**src/rtl/uart_pkg.sv**
```systemverilog
// Shared UART definitions: data widths and the receive FIFO entry layout.
package uart_pkg;

  localparam int UART_DATA_W = 8;
  localparam int RX_ENTRY_W  = 10;

  typedef struct packed {
    logic                   pe;
    logic                   fe;
    logic [UART_DATA_W-1:0] data;
  } rx_entry_t;

endpackage

```
**src/rtl/uart_fifo_mem.sv**
```systemverilog
// Register-array storage: one synchronous write port, one asynchronous read port, no reset.
module uart_fifo_mem #(
  parameter int WIDTH = 10,
  parameter int DEPTH = 16,
  localparam int AW   = $clog2(DEPTH)
) (
  input  logic             clk,
  input  logic             we,
  input  logic [AW-1:0]    waddr,
  input  logic [WIDTH-1:0] wdata,
  input  logic [AW-1:0]    raddr,
  output logic [WIDTH-1:0] rdata
);

  logic [WIDTH-1:0] mem_q [DEPTH];

  always_ff @(posedge clk) begin
    if (we) mem_q[waddr] <= wdata;
  end

  assign rdata = mem_q[raddr];

endmodule

```
**src/rtl/uart_rx_fifo.sv**
```systemverilog
// Receive byte FIFO behind uart_top: first-word-fall-through output, overflow flag and drop counter.
module uart_rx_fifo
  import uart_pkg::*;
#(
  parameter int DEPTH    = 16,
  parameter int AF_LEVEL = 12
) (
  input  logic                     clk,
  input  logic                     rst_n,
  input  logic                     rx_ready,
  input  logic [7:0]               rx_data,
  input  logic                     framing_error,
  input  logic                     parity_error,
  input  logic                     flush,
  input  logic                     clr_ovf,
  output logic                     m_valid,
  input  logic                     m_ready,
  output logic [7:0]               m_data,
  output logic                     m_fe,
  output logic                     m_pe,
  output logic [$clog2(DEPTH):0]   level,
  output logic                     almost_full,
  output logic                     overflow,
  output logic [7:0]               ovf_cnt
);

  localparam int AW = $clog2(DEPTH);
  localparam logic [AW-1:0] PTR_ONE = AW'(1);
  localparam logic [AW:0]   LVL_ONE = (AW+1)'(1);
  localparam logic [AW:0]   LVL_MAX = (AW+1)'(DEPTH);
  localparam logic [AW:0]   LVL_AF  = (AW+1)'(AF_LEVEL);

  logic [AW-1:0] wptr_q, wptr_d, rptr_q, rptr_d;
  logic [AW:0]   level_q, level_d;
  logic          almost_full_q, almost_full_d;
  logic          overflow_q, overflow_d;
  logic [7:0]    ovf_cnt_q, ovf_cnt_d;

  logic      push, pop, full, wr_en, drop;
  rx_entry_t wr_entry, rd_entry;

  assign m_valid  = (level_q != '0);
  assign full     = (level_q == LVL_MAX);
  assign push     = rx_ready & ~flush;
  assign pop      = m_valid & m_ready & ~flush;
  // A push into a full FIFO still lands if the head leaves in the same cycle.
  assign wr_en    = push & (~full | pop);
  assign drop     = push & full & ~pop;
  assign wr_entry = '{pe: parity_error, fe: framing_error, data: rx_data};

  uart_fifo_mem #(
    .WIDTH (RX_ENTRY_W),
    .DEPTH (DEPTH)
  ) u_mem (
    .clk   (clk),
    .we    (wr_en),
    .waddr (wptr_q),
    .wdata (wr_entry),
    .raddr (rptr_q),
    .rdata (rd_entry)
  );

  always_comb begin
    wptr_d        = wptr_q;
    rptr_d        = rptr_q;
    level_d       = level_q;
    overflow_d    = overflow_q;
    ovf_cnt_d     = ovf_cnt_q;
    if (flush) begin
      wptr_d  = '0;
      rptr_d  = '0;
      level_d = '0;
    end else begin
      if (wr_en) wptr_d = wptr_q + PTR_ONE;
      if (pop)   rptr_d = rptr_q + PTR_ONE;
      if (wr_en && !pop)      level_d = level_q + LVL_ONE;
      else if (!wr_en && pop) level_d = level_q - LVL_ONE;
    end
    // A drop outranks a simultaneous clear so the lost byte is never hidden.
    if (drop) begin
      overflow_d = 1'b1;
      if (clr_ovf)                 ovf_cnt_d = 8'd1;
      else if (ovf_cnt_q != 8'hFF) ovf_cnt_d = ovf_cnt_q + 8'd1;
    end else if (clr_ovf) begin
      overflow_d = 1'b0;
      ovf_cnt_d  = 8'd0;
    end
    almost_full_d = (level_d >= LVL_AF);
  end

  always_ff @(posedge clk or negedge rst_n) begin
    if (!rst_n) begin
      wptr_q        <= '0;
      rptr_q        <= '0;
      level_q       <= '0;
      almost_full_q <= 1'b0;
      overflow_q    <= 1'b0;
      ovf_cnt_q     <= 8'd0;
    end else begin
      wptr_q        <= wptr_d;
      rptr_q        <= rptr_d;
      level_q       <= level_d;
      almost_full_q <= almost_full_d;
      overflow_q    <= overflow_d;
      ovf_cnt_q     <= ovf_cnt_d;
    end
  end

  assign m_data      = m_valid ? rd_entry.data : 8'd0;
  assign m_fe        = m_valid & rd_entry.fe;
  assign m_pe        = m_valid & rd_entry.pe;
  assign level       = level_q;
  assign almost_full = almost_full_q;
  assign overflow    = overflow_q;
  assign ovf_cnt     = ovf_cnt_q;

endmodule
```
**config.mk**
```make
export PLATFORM = asap7
export DESIGN_NAME = uart_rx_fifo
export DESIGN_NICKNAME = d
export VERILOG_FILES = /design/src/rtl/uart_pkg.sv /design/src/rtl/uart_fifo_mem.sv /design/src/rtl/uart_rx_fifo.sv
export SDC_FILE = /design/constraint.sdc
export NUM_CORES = 1
export LEC_CHECK = 0
export BUFFER_PORTS_ARGS = -buffer_cell BUFx2_ASAP7_75t_R
export CAP_MARGIN = 20
export CELL_PAD_IN_SITES_DETAIL_PLACEMENT = 0
export CELL_PAD_IN_SITES_GLOBAL_PLACEMENT = 1
export CORE_MARGIN = 1
export CORE_UTILIZATION = 50
export CORNER = WC
export CTS_CLUSTER_SIZE = 40
export DETAILED_ROUTE_END_ITERATION = 7
export PLACE_DENSITY = 0.8
export SETUP_SLACK_MARGIN = 2.0
export SYNTH_ARGS = -nofsm -noshare
export SYNTH_HDL_FRONTEND = slang
export SYNTH_HIERARCHICAL = 1
export SYNTH_MINIMUM_KEEP_SIZE = 0
export SYNTH_SLANG_ARGS = --single-unit
```
**constraint.sdc**
```tcl
# times in ps, capacitances in fF
create_clock -name clk -period 580 [get_ports clk]
set_input_delay 58 -clock clk [delete_from_list [all_inputs] [get_ports clk]]
set_output_delay 58 -clock clk [all_outputs]
set_load 2 [all_outputs]
```
Yosys cells after proc, flatten, opt, wreduce, memory -nomap -nowiden --
Memory sizes are Yosys's and may differ from the RTL's. Index checks and enable logic that the tools add are counted.
Cells by class: add/sub/neg operators 5, $mul 0, div/mod/pow operators 0, order comparisons 1, equality and inequality tests 2, shift operators 0, mux-type cells 16, bitwise operators 12, reductions and logical operators 10
Operators with widths (count):
- $mux W8 | 5
- $mux W4 | 4
- $mux W5 | 3
- $add A4 B1 Y4 const B | 2
- $add A8 B1 Y8 const B | 1
- $and A1 B1 Y1 | 8
- $ne A8 B8 Y1 const B | 1
- $reduce_bool A2 Y1 | 4
- $add A5 B1 Y5 const B | 1
- $eq A5 B5 Y1 const B | 1
- $ge A5 B4 Y1 const B | 1
- $reduce_bool A5 Y1 | 1
- $sub A5 B1 Y5 const B | 1
- $mux W1 | 4
- $not A1 Y1 | 3
- $logic_and A1 B1 Y1 | 2
- $logic_not A1 Y1 | 2
- $reduce_and A2 Y1 | 1
- $or A1 B1 Y1 | 1
Storage, ports and cells: flip-flop bits (word level) 23, bits in latches 0, memory bits (writable) 160, ROM bits 0, output and inout bits 26, word-level logic and storage cells 53, memories 1
Memory list:
- u_mem.mem_q | words 16, width 10, rd ports 1, clocked after memory_dff 0, write ports 1, RTL line uart_fifo_mem.sv:15 | logic [WIDTH-1:0] mem_q [DEPTH];

Longest topological paths before layout --
Gate-level depths: netlist of the first run.
depth after elaboration 11, depth in mapped cells 9, depth with buffers taken out 7

Modules after synthesis --
The synthesis of the first run kept the hierarchy.
By module, submodules not included:
- uart_fifo_mem | times used 1, cells each 853, area each 110.050 um2
- uart_rx_fifo | times used 1, cells each 171, area each 22.453 um2

Least setup slack after synthesis of the first run --
OpenSTA, ideal clock, no wires.
path type reg2reg, start point reg level_q[1], in the netlist level[1], end point mem u_mem.mem_q[10][0], arrival 450.8 ps, required time 551.7 ps, path slack 100.8 ps, cell stages (with the launch flop) 10, path buffers 2, period minus slack after synthesis 479.2 ps, cells stage by stage DFFASRHQNx1 -> BUFx3 -> AND4x2 -> AND2x2 -> NOR2x1 -> INVx1 -> OR5x1 -> BUFx3 -> NAND2x1 -> OA21x2
Between the ends: word-level cells in the longest chain between the ends 7
RTL lines:
- start, declared | RTL line uart_rx_fifo.sv:34 | logic [AW:0] level_q, level_d;
- start signal, assigned | RTL line uart_rx_fifo.sv:102 | level_q <= level_d;
- $reduce_bool A5 Y1 | RTL line uart_rx_fifo.sv:42 | assign m_valid = (level_q != '0);
- $and A1 B1 Y1 (2 in series) | RTL line uart_rx_fifo.sv:45 | assign pop = m_valid & m_ready & ~flush;
- $or A1 B1 Y1 (*) | RTL line uart_rx_fifo.sv:47 | assign wr_en = push & (~full | pop);
- $and A1 B1 Y1 (*) | RTL line uart_rx_fifo.sv:47
- via wr_en | RTL line uart_rx_fifo.sv:39 | logic push, pop, full, wr_en, drop;
- $mux W1 (*) | RTL line uart_fifo_mem.sv:18 | if (we) mem_q[waddr] <= wdata;
- $mux W1 (implied by the code) (*) | RTL line uart_fifo_mem.sv:18
- end, declared | RTL line uart_fifo_mem.sv:15
Mark *: on every way through the listed nets, which the timed path passes. The rest lies on a longest branch.

==> results of run 1 <==
[stage by stage]
stage | hold WS, ps | worst slack [ps] | util | area [µm²] | TNS, ps
finish | 6.47 | -53.1 | 0.568 | 147 | -482
global placement | 82.7 | 39.9 | 0.522 | 135 | 0
detailed placement | 82.4 | 38.2 | 0.522 | 135 | 0
global route | 0.515 | -73.7 | 0.568 | 147 | -697
CTS | 0.790 | -55.8 | 0.565 | 146 | -538
floorplan | 29.8 | 101 | - | 133 | 0
[final cells by class]
| class | count | area (µm²) | share of cell area |
|---|---|---|---|
| tap | 118 | 3.44 | 0.0235 |
| clock buffer | 21 | 4.80 | 0.0327 |
| multi-input combinational | 643 | 64.3 | 0.439 |
| timing repair buffer | 105 | 9.91 | 0.0676 |
| tie | 23 | 1.01 | 0.00686 |
| inverter | 114 | 5.16 | 0.0352 |
| sequential | 183 | 55.4 | 0.378 |
| clock inverter | 11 | 2.57 | 0.0175 |
[power by group]
group,switching [mW],internal (mW),total [mW]
clock,0.125,0.151,0.276
sequential,0.0219,0.326,0.349
combinational,0.102,0.144,0.248
[routing by layer]
layer	global-route usage	wire length, µm
M2	0.219	1100
M3	0.192	1310
M4	0.0269	167
M5	0.0133	26
M6	0	0
M7	0	0
[cells by family (layout without fill, tap and decap cells)]
| logic type | count (synthesis) | count (layout) | share of synthesized area |
|---|---|---|---|
| and+or+nand+nor | 354 | 354 | 0.246 |
| AOI/OAI and AO/OA | 281 | 281 | 0.230 |
| buffers and inverters | 197 | 251 | 0.0963 |
| DFF | 183 | 183 | 0.418 |
| xor gates and xnor gates | 8 | 8 | 0.00990 |
| other | 1 | 23 | 0.000330 |
[cells in the final DEF (no fill, tap or decap), types with 4 or more instances in the layout]
cell	netlist	layout
AND2x4	10	10
BUFx10	0	18
AND3x1	14	14
INVx5	0	4
DFFHQNx1	160	160
XNOR2x2	6	6
BUFx2	41	78
OA33x2	20	20
CKINVDCx6p67	0	4
NAND2x1	210	210
TIEHIx1	1	23
BUFx3	27	8
INVx1	112	109
OR2x2	5	5
NOR2x1	48	48
OR3x1	14	14
BUFx6f	7	9
OR5x1	10	10
OA211x2	82	82
AND2x2	19	19
OA21x2	122	122
AO21x1	46	46
OR4x1	8	8
DFFASRHQNx1	23	23
BUFx12f	3	6
[what timing repair did]
| item | CTS | global route |
|---|---|---|
| gates cloned | 6 | 1 |
| hold buffers | 14 | 6 |
| setup buffers | 8 | 0 |
| gates resized for setup | 35 | 8 |
| endpoints found under the hold margin | 63 | 37 |
| endpoints found under the setup margin | 10 | 10 |
[worst max path at each step]
stage,startpoint,endpoint,slack (ps),cells after the start
final,rptr_q[1]$_DFFE_PN0P_,m_data[6],-53,9
after global routing,rptr_q[1]$_DFFE_PN0P_,m_data[6],-74,9
after CTS,rptr_q[1]$_DFFE_PN0P_,m_data[6],-56,9
after detailed placement,rptr_q[1]$_DFFE_PN0P_,m_data[4],38,8
after global placement,rptr_q[1]$_DFFE_PN0P_,m_data[4],40,8
after floorplan,level[1]$_DFF_PN0_,u_mem/mem_q[10][0]$_DFFE_PP_,101,9
[sequential cells by signal, summed over array words and instances (netlist names)]
signal,cells
u_mem/mem_q,160
ovf_cnt,8
level,5
rptr_q,4
wptr_q,4
almost_full,1
overflow,1
==> impl_metrics.py, run 1 <==
metrics = {
    "run_status": {
        "status": "complete, but fails checks",
        "violations": "setup timing",
    },
    "synthesis": {
        "syn_area_um2": 133,
        "yosysSeqAreaShare": 0.418,
        "synth_ff_type": "DFFHQNx1",
        "synth_cell_type_count": 39,
        "synth-seq-cells": 183,
        "netlist_top_cells_count": "NAND2x1, DFFHQNx1, OA21x2, INVx1, OA211x2",
        "yosysTopAreaCell": "DFFHQNx1",
        "synth.avg_cell_area_um2": 0.129,
        "synthTopCellsByArea": "DFFHQNx1, NAND2x1, OA21x2, OA211x2, DFFASRHQNx1",
        "synthArstFlopShare": 0.126,
        "yosysWarningCount": 33,
        "synth.most_common_cell": "NAND2x1",
        "yosysTopAreaCellShare": 0.352,
        "syn-instance-count": 1024,
    },
    "critical_path": {
        "worstReg2RegStart": "level[2]$_DFF_PN0_",
        "rrSetupSlack_ps": 61,
        "worst_r2r_path_depth": 8,
        "end_kind": "output pin",
        "crit_slowest_cell": "DFFASRHQNx1",
        "slowest_delay_ps": 112,
        "worst-path-buf-inv": 4,
        "timing.rr.end": "u_mem/mem_q[6][3]$_DFFE_PP_",
        "worst-path-max-fanout": 9,
        "crit_chain": "INVx4 > BUFx6f > BUFx12f > NAND2x1 > OA211x2 > OA33x2 > AND2x4 > AND2x2 > BUFx2",
        "critPathTopFamily": "buffers and inverters",
        "required_ps": 522,
        "worstPathArrival_ps": 575,
        "crit_type": "flip-flop to output pin",
        "cp-start-kind": "flip-flop",
    },
    "sta": {
        "worst_slack_ps": -53.1,
        "max_slew_margin": 0.496,
        "finClkSkew_ps": 9.34,
        "fmax_ghz": 1.58,
        "final_max_slew_viol_count": 0,
        "rsz0062_at_grt": "yes",
        "min_period_ps": 633,
        "fin_crit_sh": 1.09,
        "worstMarginPinSlew_ps": 161,
        "final-hold-violation-count": 0,
        "finalSetupViolCount": 10,
    },
    "final_layout": {
        "layout.nets": 1103,
        "drive_gt1_frac": 0.378,
        "syn2layout_area_growth_pct": 10.6,
        "n_fill_cell": 1365,
        "layoutNonFillerInstCount": 1218,
        "num_antenna_cells": 0,
    },
    "die": {
        "boundaryPins": 42,
        "fp-row-count": 59,
        "die_w_um": 18.3,
        "start_util": 0.513,
        "core_um2": 258,
        "die_h_um": 18.3,
        "die-area_um2": 334,
    },
    "drt": {
        "route.detailed.wl_per_inst_um": 2.14,
        "routed_wl_um": 2610,
        "vias_per_cell": 7.22,
        "ant_nets": 0,
        "drcViolationCount": 0,
        "num_vias": 8798,
        "drtIter0Drc": 172,
        "firstDrtPassIters": 4,
    },
    "placed_design": {
        "port_buffers": 41,
        "globalplace.congestion": 0.534,
        "placed_cells": 1151,
        "post-dp-hpwl_um": 1620,
    },
    "cts": {
        "htree_levels": 4,
        "cts-buffers-inserted": 17,
        "root_buffer": "BUFx4",
        "path_clk_slew_ps": 28,
        "clock_path_buffers": 2,
        "cts_tree": "built",
        "numClockSinks": 183,
        "clk_latency_ps": 128,
    },
    "grt": {
        "grt_max_degree": 41,
        "grt_remaining_overflow": 0,
        "grt_pass1_vias": 7900,
        "grt_pass1_wl_um": 4030,
        "track_usage": 0.0930,
    },
    "pwr": {
        "ir_worst_vdd_mv": 3.94,
        "p_leak_nw": 1880,
        "powerDensity_nw_per_um2": 5950,
        "p_total_uw": 872,
    },
    "flow_run": {
        "maxCapViolCount": 0,
    },
    "min_path": {
        "holdPathEnd": "u_mem/mem_q[7][6]$_DFFE_PP_",
        "min_from": "rx_data[6]",
        "holdCritPathClass": "input port to flip-flop",
        "hold_depth": 2,
    },
}
Power figures use the tool's default switching activity.
==> run 2: changes to the inputs <==
--- a/config.mk
+++ b/config.mk
@@ -9,7 +9,7 @@
 export CAP_MARGIN = 20
 export CELL_PAD_IN_SITES_DETAIL_PLACEMENT = 0
 export CELL_PAD_IN_SITES_GLOBAL_PLACEMENT = 1
-export CORE_MARGIN = 1
+export CORE_MARGIN = 3
 export CORE_UTILIZATION = 50
 export CORNER = WC
 export CTS_CLUSTER_SIZE = 40
==> run 2 against run 1 <==
Against the previous run: the run still ends with setup timing unresolved; clock power down 6%; core utilization is 0.48 points lower; critical endpoint is now m_data[3]; via count rose by 1.8%; critical path type unchanged; non-clock buffer count is 2 lower; combinational power grew 4%.
==> impl_metrics.py, run 2 (synthesis results as in run 1) <==
metrics = {
    "run_status": {
        "status": "complete, but fails checks",
        "violations": "setup timing",
    },
    "placed_design": {
        "globalplace.congestion": 0.541,
        "port_buffers": 41,
        "place_ws_ps": 45.9,
        "post-dp-hpwl_um": 1690,
        "placed_cells": 1154,
    },
    "pwr": {
        "p_comb_frac": 0.299,
        "ir_worst_vdd_mv": 3.49,
        "p_total_uw": 867,
        "p_sw_uw": 243,
        "switching_share": 0.280,
        "p_int_uw": 622,
        "p_leak_nw": 1880,
        "pwr-share-clk": 0.299,
        "seqPwrFrac": 0.402,
        "powerDensity_nw_per_um2": 5940,
    },
    "drt": {
        "vias_per_cell": 7.34,
        "firstDrtPassIters": 4,
        "drcViolationCount": 0,
        "drtIter0Drc": 216,
        "routed_wl_um": 2740,
        "route.detailed.wl_per_inst_um": 2.24,
        "m4_wirelength_um": 232,
        "wl_m3_um": 1300,
        "drt-m2-wl_um": 1180,
        "ant_nets": 0,
        "num_vias": 8955,
    },
    "cts": {
        "clk_latency_ps": 127,
        "root_buffer": "BUFx4",
        "path_clk_slew_ps": 27,
        "cts_tree": "built",
        "clock_path_buffers": 2,
        "htree_levels": 4,
        "numClockSinks": 183,
        "cts-buffers-inserted": 17,
    },
    "critical_path": {
        "crit_slowest_cell": "DFFASRHQNx1",
        "crit_type": "flip-flop to output pin",
        "worst-path-buf-inv": 4,
        "cpMostUsedCell": "BUFx6f",
        "end_kind": "output pin",
        "slowest_delay_ps": 93,
        "worstPathArrival_ps": 551,
        "crit_chain": "BUFx6f > INVx8 > BUFx12f > NAND2x2 > OA211x2 > OA33x2 > AND2x4 > AND2x2 > BUFx6f",
        "worst-path-max-fanout": 11,
        "cp-start-kind": "flip-flop",
        "required_ps": 522,
        "critPathTopFamily": "buffers and inverters",
    },
    "sta": {
        "min_period_ps": 609,
        "fin_crit_sh": 1.05,
        "finClkSkew_ps": 9.08,
        "worst_slack_ps": -29.2,
        "fmax_ghz": 1.64,
        "rsz0062_at_grt": "yes",
        "finalSetupViolCount": 10,
        "final_max_slew_viol_count": 0,
        "max_slew_margin": 0.477,
        "hold_ws_ps": 3.97,
        "final-hold-violation-count": 0,
        "worstMarginPinSlew_ps": 167,
    },
    "final_layout": {
        "largest_reg_flops": 160,
        "top_register": "u_mem/mem_q",
        "layoutNonFillerInstCount": 1220,
        "final_common_cell": "NAND2x1",
        "syn2layout_area_growth_pct": 10.1,
        "drive_gt1_frac": 0.384,
        "final_cell_mix": "NAND2x1, DFFHQNx1, OA21x2",
        "num_antenna_cells": 0,
        "n_fill_cell": 1391,
        "layout.nets": 1105,
    },
    "die": {
        "die_w_um": 22.3,
        "die_h_um": 22.3,
        "core_um2": 259,
        "fp-row-count": 59,
        "boundaryPins": 42,
        "die-area_um2": 496,
        "start_util": 0.512,
    },
    "flow_run": {
        "maxCapViolCount": 0,
    },
    "grt": {
        "grt_pass1_vias": 8107,
        "track_usage": 0.0649,
        "grt_remaining_overflow": 0,
        "grt_pass1_wl_um": 4240,
        "grt_max_degree": 41,
    },
    "min_path": {
        "holdCritPathClass": "input port to flip-flop",
    },
}
==> run 2: cell count changes in the layout (fill, tap and decap cells not counted), sizes merged <==
cell	before	now
INV	119	125
CKINVDC	6	2
==> run 2: metrics by stage <==
stage / utilization / setup TNS [ps] / instance area [µm²]
2_1_floorplan: - / 0 / 133
3_3_place_gp: 0.522 / 0 / 135
3_5_place_dp: 0.522 / 0 / 135
4_1_cts: 0.560 / -312 / 145
5_1_grt: 0.563 / -442 / 146
6_report: 0.563 / -264 / 146
==> run 2: layout make-up <==
type | instances | area (µm²) | share of cell area
Sequential cell | 183 | 55.4 | 0.380
Inverter | 114 | 5.21 | 0.0357
Tie cell | 23 | 1.01 | 0.00690
Multi-Input combinational cell | 643 | 64.6 | 0.443
Clock buffer | 23 | 4.80 | 0.0329
Timing Repair Buffer | 103 | 9.80 | 0.0672
Tap cell | 118 | 3.44 | 0.0236
Timing Repair inverter | 4 | 0.321 | 0.00220
Clock inverter | 9 | 1.34 | 0.00920
==> run 2: timing repair <==
action | CTS | global route
setup endpoints to repair | 10 | 10
hold buffers | 16 | 2
pin swaps | 0 | 2
setup buffers | 5 | 0
hold endpoints to repair | 62 | 7
gates resized for setup | 35 | 14
gates cloned | 10 | 1
==> run 2: worst reg2reg max path: cells and delay by family (launching register included) <==
kind | cells | stage delay (ps)
AND/OR/NAND/NOR | 5 | 236
buffers and inverters | 2 | 123
flip-flops | 1 | 94
AO/OA/AOI/OAI | 1 | 37
==> run 2: path summary, 6_finish.rpt <==
kind,startpoint,to,slack (ps),cells past startpoint
worst max-delay path,rptr_q[1]$_DFFE_PN0P_,m_data[3],-29,9
worst min-delay path,rx_data[1],u_mem/mem_q[3][1]$_DFFE_PP_,4,2
worst max register to register,level[1]$_DFF_PN0_,u_mem/mem_q[4][0]$_DFFE_PP_,67,8
worst min register to register,u_mem/mem_q[4][6]$_DFFE_PP_,u_mem/mem_q[4][6]$_DFFE_PP_,98,2
max in group asynchronous,rst_n,rptr_q[1]$_DFFE_PN0P_,505,4
min in group asynchronous,rst_n,ovf_cnt[3]$_DFFE_PN0P_,18,4
==> run 2: power groups by stage <==
stage,logic [mW],registers [mW],clock network (mW)
2_1_floorplan,0.206,0.356,0
3_3_place_gp,0.239,0.358,0
3_5_place_dp,0.239,0.358,0
4_1_cts,0.253,0.349,0.261
5_1_grt,0.271,0.350,0.270
6_report,0.259,0.349,0.259
==> run 2: metal layers <==
layer,share of wire,track usage,vias to the layer above
M1,-,-,3519
M2,0.43,0.156,4977
M3,0.47,0.126,424
M4,0.085,0.0214,35
M5,0.011,0.0109,0
M6,0,0,0
M7,0,0,-
